<file path="src/rtl/nn_arbiter_if.sv">
// Bundle of request, datapath and response signals around the two-requester neuron arbiter.
// The slave view belongs to the arbiter; the master view belongs to its environment.
interface nn_arbiter_if #(
  parameter int unsigned W = 32
);
  logic [1:0]     req_valid;
  logic [1:0]     req_ready;
  logic [4*W-1:0] req0_x;
  logic [4*W-1:0] req1_x;
  logic           dp_start;
  logic [W-1:0]   dp_x1;
  logic [W-1:0]   dp_x2;
  logic [W-1:0]   dp_x3;
  logic [W-1:0]   dp_x4;
  logic           dp_done;
  logic [W-1:0]   dp_out;
  logic           rsp_valid;
  logic           rsp_ready;
  logic           rsp_id;
  logic [W-1:0]   rsp_data;
  logic           rsp_err;

  modport slave (
    input  req_valid, req0_x, req1_x, dp_done, dp_out, rsp_ready,
    output req_ready, dp_start, dp_x1, dp_x2, dp_x3, dp_x4,
           rsp_valid, rsp_id, rsp_data, rsp_err
  );

  modport master (
    output req_valid, req0_x, req1_x, dp_done, dp_out, rsp_ready,
    input  req_ready, dp_start, dp_x1, dp_x2, dp_x3, dp_x4,
           rsp_valid, rsp_id, rsp_data, rsp_err
  );
endinterface

</file>
<file path="src/rtl/nn_arbiter.sv">
// Round-robin arbiter sharing one neuron datapath between two requesters, one operation
// in flight at a time, with a bounded wait for datapath completion.
module nn_arbiter #(
  parameter int unsigned W       = 32,
  parameter int unsigned TIMEOUT = 64
) (
  input logic         clk,
  input logic         rst,
  nn_arbiter_if.slave bus
);
  localparam int unsigned    CntW    = (TIMEOUT > 2) ? $clog2(TIMEOUT) : 1;
  localparam logic [CntW-1:0] CntLast = CntW'(TIMEOUT - 1);

  typedef enum logic [1:0] {StIdle, StLaunch, StWait, StRespond} state_e;

  state_e         state_q, state_d;
  logic           last_grant_q, last_grant_d;
  logic           owner_q, owner_d;
  logic           err_q, err_d;
  logic [CntW-1:0] cnt_q, cnt_d;
  logic [4*W-1:0] x_q, x_d;
  logic [W-1:0]   data_q, data_d;

  logic           gnt_idx;
  logic [1:0]     req_ready;
  logic           dp_start;

  // A lone requester always wins; with both (or none) valid, favour the one not served last.
  always_comb begin
    case (bus.req_valid)
      2'b01:   gnt_idx = 1'b0;
      2'b10:   gnt_idx = 1'b1;
      default: gnt_idx = ~last_grant_q;
    endcase
  end

  always_comb begin
    state_d      = state_q;
    last_grant_d = last_grant_q;
    owner_d      = owner_q;
    err_d        = err_q;
    cnt_d        = cnt_q;
    x_d          = x_q;
    data_d       = data_q;
    req_ready    = 2'b00;
    dp_start     = 1'b0;

    unique case (state_q)
      StIdle: begin
        req_ready = gnt_idx ? 2'b10 : 2'b01;
        if (|(bus.req_valid & req_ready)) begin
          x_d     = gnt_idx ? bus.req1_x : bus.req0_x;
          owner_d = gnt_idx;
          state_d = StLaunch;
        end
      end
      StLaunch: begin
        dp_start = 1'b1;
        cnt_d    = '0;
        state_d  = StWait;
      end
      StWait: begin
        cnt_d = cnt_q + CntW'(1);
        // Completion takes priority over a timeout landing in the same cycle.
        if (bus.dp_done) begin
          data_d  = bus.dp_out;
          err_d   = 1'b0;
          state_d = StRespond;
        end else if (cnt_q == CntLast) begin
          data_d  = '0;
          err_d   = 1'b1;
          state_d = StRespond;
        end
      end
      StRespond: begin
        if (bus.rsp_ready) begin
          last_grant_d = owner_q;
          state_d      = StIdle;
        end
      end
      default: state_d = StIdle;
    endcase
  end

  always_ff @(posedge clk or posedge rst) begin
    if (rst) begin
      state_q      <= StIdle;
      last_grant_q <= 1'b1;
      owner_q      <= 1'b0;
      err_q        <= 1'b0;
      cnt_q        <= '0;
      x_q          <= '0;
      data_q       <= '0;
    end else begin
      state_q      <= state_d;
      last_grant_q <= last_grant_d;
      owner_q      <= owner_d;
      err_q        <= err_d;
      cnt_q        <= cnt_d;
      x_q          <= x_d;
      data_q       <= data_d;
    end
  end

  assign bus.req_ready = req_ready;
  assign bus.dp_start  = dp_start;
  assign bus.dp_x1     = x_q[W-1:0];
  assign bus.dp_x2     = x_q[2*W-1:W];
  assign bus.dp_x3     = x_q[3*W-1:2*W];
  assign bus.dp_x4     = x_q[4*W-1:3*W];
  assign bus.rsp_valid = (state_q == StRespond);
  assign bus.rsp_id    = owner_q;
  assign bus.rsp_data  = data_q;
  assign bus.rsp_err   = err_q;
endmodule
</file>
<file path="src/flat_wrapper.sv">
// flat-port wrapper written by rule: the top's interface ports become plain ports
module nn_arbiter_flat 
#(
  parameter int unsigned W       = 32,
  parameter int unsigned TIMEOUT = 64
)
  (clk, rst, bus_req_valid, bus_req0_x, bus_req1_x, bus_dp_done, bus_dp_out, bus_rsp_ready, bus_req_ready, bus_dp_start, bus_dp_x1, bus_dp_x2, bus_dp_x3, bus_dp_x4, bus_rsp_valid, bus_rsp_id, bus_rsp_data, bus_rsp_err);
  nn_arbiter_if #(.W(W)) bus_i ();
  input logic clk;
  input logic rst;
  input wire logic [$bits(bus_i.req_valid)-1:0] bus_req_valid;
  input wire logic [$bits(bus_i.req0_x)-1:0] bus_req0_x;
  input wire logic [$bits(bus_i.req1_x)-1:0] bus_req1_x;
  input wire logic [$bits(bus_i.dp_done)-1:0] bus_dp_done;
  input wire logic [$bits(bus_i.dp_out)-1:0] bus_dp_out;
  input wire logic [$bits(bus_i.rsp_ready)-1:0] bus_rsp_ready;
  output wire logic [$bits(bus_i.req_ready)-1:0] bus_req_ready;
  output wire logic [$bits(bus_i.dp_start)-1:0] bus_dp_start;
  output wire logic [$bits(bus_i.dp_x1)-1:0] bus_dp_x1;
  output wire logic [$bits(bus_i.dp_x2)-1:0] bus_dp_x2;
  output wire logic [$bits(bus_i.dp_x3)-1:0] bus_dp_x3;
  output wire logic [$bits(bus_i.dp_x4)-1:0] bus_dp_x4;
  output wire logic [$bits(bus_i.rsp_valid)-1:0] bus_rsp_valid;
  output wire logic [$bits(bus_i.rsp_id)-1:0] bus_rsp_id;
  output wire logic [$bits(bus_i.rsp_data)-1:0] bus_rsp_data;
  output wire logic [$bits(bus_i.rsp_err)-1:0] bus_rsp_err;
  assign bus_i.req_valid = bus_req_valid;
  assign bus_i.req0_x = bus_req0_x;
  assign bus_i.req1_x = bus_req1_x;
  assign bus_i.dp_done = bus_dp_done;
  assign bus_i.dp_out = bus_dp_out;
  assign bus_i.rsp_ready = bus_rsp_ready;
  assign bus_req_ready = bus_i.req_ready;
  assign bus_dp_start = bus_i.dp_start;
  assign bus_dp_x1 = bus_i.dp_x1;
  assign bus_dp_x2 = bus_i.dp_x2;
  assign bus_dp_x3 = bus_i.dp_x3;
  assign bus_dp_x4 = bus_i.dp_x4;
  assign bus_rsp_valid = bus_i.rsp_valid;
  assign bus_rsp_id = bus_i.rsp_id;
  assign bus_rsp_data = bus_i.rsp_data;
  assign bus_rsp_err = bus_i.rsp_err;
  nn_arbiter #(.W(W), .TIMEOUT(TIMEOUT)) u_core (.clk(clk), .rst(rst), .bus(bus_i));
endmodule
</file>
<file path="config.mk">
export PLATFORM = asap7
export DESIGN_NAME = nn_arbiter_flat
export DESIGN_NICKNAME = d
export VERILOG_FILES = /design/src/rtl/nn_arbiter_if.sv /design/src/rtl/nn_arbiter.sv /design/src/flat_wrapper.sv
export SDC_FILE = /design/constraint.sdc
export NUM_CORES = 1
export LEC_CHECK = 0
export ABC_AREA = 1
export BUFFER_PORTS_ARGS = -buffer_cell BUFx2_ASAP7_75t_R
export CAP_MARGIN = 0
export CORE_UTILIZATION = 39
export CORNER = TC
export DETAILED_ROUTE_END_ITERATION = 8
export GPL_ROUTABILITY_DRIVEN = 0
export PLACE_DENSITY = 0.67
export SETUP_SLACK_MARGIN = 15.0
export SLEW_MARGIN = 10
export SYNTH_ARGS = -nofsm -noshare
export SYNTH_HDL_FRONTEND = slang
export SYNTH_SLANG_ARGS = --single-unit
</file>
<file path="constraint.sdc">
# times in ps, capacitances in fF
create_clock -name clk -period 925 [get_ports clk]
set_clock_uncertainty 20 [all_clocks]
set_input_delay 185 -clock clk [delete_from_list [all_inputs] [get_ports clk]]
set_output_delay 185 -clock clk [all_outputs]
set_load 5 [all_outputs]
</file>
==> impl_metrics.toml, run 1 <==
[clock_tree]
cts.sinks = 171
ctsResizeCount = 0
cts_made_buffers = 17
root_buffer = "BUFx4"
clkTransAtPathRegs_ps = 18
clock_latency_ps = 88
cts_setup_buffers = 0
clk_path_buf_depth = 2
cts_tree = "done"
ctsHoldBuffers = 0
h-tree-depth = 4

[power_and_ir_drop]
p_int_mw = 0.771
pwr_density_cell_nw_per_um2 = 7770
pwr-share-comb_pct = 60.1
p_sw_mw = 0.744
peakVddDrop_mv = 2.27
p_seq_share_pct = 27.5
clockPowerShare_pct = 12.4
leakage_nw = 128
p_total_mw = 1.51
p_sw_share_pct = 49.1

[placed_design]
io_buffer_count = 459
dp_hpwl_microns = 2940
placedCellCount = 1763
pre_cts_slack_ps = 336

[routing]
drt_iter0_drc = 169
drtPass1Iterations = 3
routed_wl_microns = 3830
num_vias = 11347
ant_nets = 0
remaining_drc_errors = 0
routedWlPerCell_microns = 2.13
via_per_inst = 6.31

[die]
core_sq_um = 382
ios = 460
die_h_microns = 21.7
dieArea_sq_um = 471
fp-row-count = 72
start_util_pct = 39.6
die_w_microns = 21.7

[synth]
synthesis.area_sq_um = 151
synth_most_common_cell = "OAI21x1"
ys_seq_area_share_pct = 42.8
synth-async-reset-ratio_pct = 100
yosysTopAreaCell = "DFFASRHQNx1"
ys_ff_latch = 171
synth.top_cell.area_share_pct = 42.8
ys.flop_type = "DFFASRHQNx1"
avgSynthCellArea_sq_um = 0.145
ys_types = 26
synth_common_cells = "291 x OAI21x1, 176 x INVx1, 171 x DFFASRHQNx1"
synth.area.top_cells = "DFFASRHQNx1 43%, OAI21x1 22%, NAND2x2 8.8%, NOR2x1 8.3%, INVx1 5.1%"
yosys_warnings = 1
syn_inst = 1043

[sta]
rsz0062_at_grt = "no"
setup_viol = 0
fin_setup_tns_ps = 0
relSlewSlack_pct = 22.7
drv_slew = 0
worst_pin_slew_ps = 247
finalCriticalPeriod_ps = 548
timing.hold.ws_ps = 35.7
hold_viol = 0
min_period_over_period_pct = 59.3
timing.fmax_mhz = 1820
fin_ws_ps = 377

[worst_setup_path]
path_class = "primary input to primary output"
path_cells = "BUFx2, INVx1, OAI21x1, NAND2x2, AND2x2, BUFx2"
cpMostUsedCell = "BUFx2"
slowest_delay_ps = 46
r2r-start = "u_core.state_q[0]$_DFFE_PP0P_"
ff2ff_setup_slack_ps = 397
cp.required_ps = 720
crit_fanout = 14
crit_path_start = "bus_req_valid[0]"
critPathCaptureType = "primary output"
setup.worst_path.start_class = "primary input"
arrival_ps = 343
crit_slowest_cell = "NAND2x2"
r2r-end = "u_core.x_q[77]$_DFFE_PP0P_"
reg2regPathDepth = 7

[hold_path]
holdPathStages = 1
hold_end = "u_core.bus.rsp_data[2]$_DFFE_PP0P_"
hold_class = "register to register"
min_from = "u_core.bus.rsp_data[2]$_DFFE_PP0P_"

[job]
cap_viol_max_count = 0

[global_route]
grt_pass1_vias = 10952
grt_max_degree = 100
grt.overflow.total = 0
grt_pass1_wl_microns = 5990
grt_util_all_layers_pct = 9.98

[finish]
nets = 1934
drive_gt1_share_pct = 36.8
fillCellCount = 2040
diodes = 0
synthToLayoutAreaGrowth_pct = 28.9
fin_cells = 1797

[outcome]
outcome = "finished clean"
==> layer usage <==
| layer | wire length, microns | vias up | GRT usage [%] |
|---|---|---|---|
| M1 | - | 4228 | - |
| M2 | 1310 | 5966 | 20.7 |
| M3 | 1710 | 846 | 18.0 |
| M4 | 469 | 307 | 5.14 |
| M5 | 331 | 0 | 5.84 |
| M6 | 0 | 0 | 0 |
| M7 | 0 | - | 0 |
==> power by group through the flow <==
stage / combinational, mW / clock [mW] / sequential (mW)
6_report: 0.910 / 0.188 / 0.416
5_1_grt: 0.952 / 0.199 / 0.422
4_1_cts: 0.911 / 0.192 / 0.417
3_5_place_dp: 0.909 / 0 / 0.422
3_3_place_gp: 0.905 / 0 / 0.421
2_1_floorplan: 0.756 / 0 / 0.418
==> worst max-delay path, delay by kind of cell <==
| family | cells | cell delay [ps] |
|---|---|---|
| simple gates | 2 | 81 |
| buf+inv | 3 | 60 |
| compound gates | 1 | 16 |
==> cells in the final DEF, fill, tap and decap left out, types with 4 or more instances in the layout <==
cell and n:
NAND2x1 81, BUFx6f 7, BUFx10 20, AOI21x1 5
NAND2x2 91, NOR2x1 143, BUFx2 461, DFFASRHQNx1 171
TIEHIx1 171, INVx3 4, OAI21x1 291, INVx1 175
==> stage by stage <==
step	util, %	area [sq um]
2_1_floorplan	-	159
3_3_place_gp	49.5	189
3_5_place_dp	49.5	189
4_1_cts	50.8	194
5_1_grt	51.0	195
6_report	51.0	195
==> worst max path at each step <==
stage	to	slack, ps	depth (start not counted)
final	bus_req_ready[1]	377	6
after global routing	bus_req_ready[1]	372	6
after CTS	bus_req_ready[1]	378	6
after detailed placement	u_core.x_q[77]$_DFFE_PP0P_	336	7
after global placement	u_core.x_q[77]$_DFFE_PP0P_	336	7
after floorplan	u_core.last_grant_q$_DFFE_PP1P_	70	1
==> state kept, by name (all words and copies together), names as in the netlist <==
signal               cells
u_core.bus.rsp_data     32
u_core.bus.rsp_err       1
u_core.bus.rsp_id        1
u_core.cnt_q             6
u_core.last_grant_q      1
u_core.state_q           2
u_core.x_q             128
==> cells by family (layout without fill, tap and decap cells) <==
logic type | Yosys count | count (layout) | share of synthesized area (%)
AO/OA/AOI/OAI | 304 | 304 | 23.5
XOR/XNOR | 1 | 1 | 0.106
buffers and inverters | 244 | 684 | 11.3
flip-flops | 171 | 171 | 42.8
other | 1 | 171 | 0.0289
AND/OR/NAND/NOR | 322 | 322 | 22.3
==> final cells by class <==
class | count | area, sq um | area share (%)
Sequential cell | 171 | 64.8 | 33.2
Multi-Input combinational cell | 627 | 69.4 | 35.6
Timing Repair Buffer | 472 | 35.8 | 18.4
Clock buffer | 24 | 4.48 | 2.29
Tap cell | 144 | 4.20 | 2.15
Inverter | 180 | 8.15 | 4.18
Tie cell | 171 | 7.48 | 3.83
Clock inverter | 8 | 0.671 | 0.344
Note: power is estimated with default switching activity, not from simulation.
==> inputs of run 2 (changes only) <==
PLACE_DENSITY = 0.69   (was 0.67)
clock period = 450 ps   (was 925 ps; I/O delays follow)
==> run 2 against run 1 <==
  * Non-clock buffer count up 296
  * Sequential power up 110%
  * Cell area up 11%
  * Wire length up 7.0%
  * Clock-buffer cell count down 1
  * Sequential share of layout area down 3.4 points
  * Setup slack worse by 340 ps
  * Core utilization up 5.7 points
  * Largest power group unchanged
==> impl_metrics.toml, run 2 (synthesized netlist as in run 1, its figures left out) <==
[power_and_ir_drop]
leakage_nw = 150
pwr_density_cell_nw_per_um2 = 15100
p_total_mw = 3.27
peakVddDrop_mv = 4.46

[finish]
synthToLayoutAreaGrowth_pct = 43.4
drive_gt1_share_pct = 46.4
top_register = "u_core.x_q"
fin_util_pct = 56.8
fin_cells = 2093
multi_input_area_sq_um = 69.4
fillCellCount = 1869
largest_register_ffs = 128
layout_commonest_cell = "BUFx2"
diodes = 0
final-seq-area_sq_um = 64.8
fin_area_sq_um = 217
nets = 2230
final_cell_mix = "744 x BUFx2, 291 x OAI21x1, 175 x INVx1"

[hold_path]
hold_class = "primary input to register"

[placed_design]
pre_cts_slack_ps = 82.7
io_buffer_count = 459
dpl_cell_area_sq_um = 191
placedCellCount = 1778
dp_hpwl_microns = 3020

[sta]
fin_setup_tns_ps = 0
setup_viol = 0
timing.fmax_mhz = 2400
finalCriticalPeriod_ps = 417
relSlewSlack_pct = 17.7
drv_slew = 0
fin_ws_ps = 32.8
timing.hold.ws_ps = 6.91
rsz0062_at_grt = "no"
hold_viol = 0
min_period_over_period_pct = 92.7
worst_pin_slew_ps = 263

[outcome]
outcome = "finished clean"

[die]
start_util_pct = 39.6
die_h_microns = 21.7
die_w_microns = 21.7
dieArea_sq_um = 471
core_sq_um = 382
fp-row-count = 72
ios = 460

[routing]
routedWlPerCell_microns = 1.96
drt_iter0_drc = 140
num_vias = 12700
routed_wl_microns = 4090
remaining_drc_errors = 0
via_per_inst = 6.07
ant_nets = 0
drtPass1Iterations = 4

[clock_tree]
cts_made_buffers = 17
cts_setup_buffers = 0
ctsResizeCount = 0
cts.sinks = 171
clk_path_buf_depth = 2
cts_tree = "done"
clkTransAtPathRegs_ps = 17
clock_latency_ps = 88
ctsHoldBuffers = 225
root_buffer = "BUFx4"
h-tree-depth = 4

[worst_setup_path]
crit_buf_inv = 4
crit_family = "buffers and inverters"
setup.worst_path.start_class = "register"
crit_slowest_cell = "DFFASRHQNx1"
crit_fanout = 59
critPathCaptureType = "register"
path_class = "register to register"
arrival_ps = 466
cp.required_ps = 499
cpMostUsedCell = "OAI21x1"
slowest_delay_ps = 82
path_cells = "AND2x4, INVx2, NOR2x2, BUFx10, BUFx24, OAI21x1, OAI21x1, BUFx2"

[global_route]
grt.overflow.total = 0
grt_max_degree = 80
grt_pass1_vias = 12468
grt_pass1_wl_microns = 6410
grt_util_all_layers_pct = 10.6

[job]
cap_viol_max_count = 0
## run 2: changes by cell type in the layout (fill, tap and decap cells not counted)
cell / change
BUFx2: +283
BUFx24: -1
BUFx3: +4
BUFx6f: +10
BUFx8: -1
INVx3: +1
## run 2: final timing paths
kind	start	endpoint	slack, ps	cells past startpoint
worst max-delay path	u_core.state_q[0]$_DFFE_PP0P_	u_core.x_q[24]$_DFFE_PP0P_	33	8
worst min-delay path	bus_req0_x[8]	u_core.x_q[8]$_DFFE_PP0P_	7	3
worst max register to register	u_core.state_q[0]$_DFFE_PP0P_	u_core.x_q[24]$_DFFE_PP0P_	33	8
worst min register to register	u_core.bus.rsp_data[23]$_DFFE_PP0P_	u_core.bus.rsp_data[23]$_DFFE_PP0P_	36	1
max in group asynchronous	rst	u_core.bus.rsp_data[23]$_DFFE_PP0P_	283	3
min in group asynchronous	rst	u_core.x_q[61]$_DFFE_PP0P_	10	2
## run 2: routing by layer
| layer | wire [microns] | share of wire, % | track usage, % | vias up |
|---|---|---|---|---|
| M3 | 1910 | 47 | 20.2 | 985 |
| M6 | 0 | 0 | 0 | 0 |
| M2 | 1370 | 34 | 21.8 | 6589 |
| M7 | 0 | 0 | 0 | - |
| M1 | - | - | - | 4820 |
| M4 | 537 | 13 | 5.49 | 306 |
| M5 | 274 | 6.7 | 4.86 | 0 |
## run 2: final cells by class
| class | count | area share, % |
|---|---|---|
| clock inverters | 9 | 0.343 |
| multi-input cells | 627 | 32.0 |
| well taps | 144 | 1.94 |
| repair buffers | 768 | 26.7 |
| clock buffers | 23 | 1.92 |
| inverters | 180 | 3.76 |
| flip-flops and latches | 171 | 29.9 |
| tie cells | 171 | 3.45 |
## run 2: worst min-delay path, stage by stage
cell and delay (ps):
BUFx2 16, OAI21x1 13, OAI21x1 9
## run 2: power by group
group / total [mW] / switching [mW] / internal, mW
logic: 2.04 / 1.31 / 0.732
clock network: 0.372 / 0.175 / 0.197
registers: 0.858 / 0.0940 / 0.764
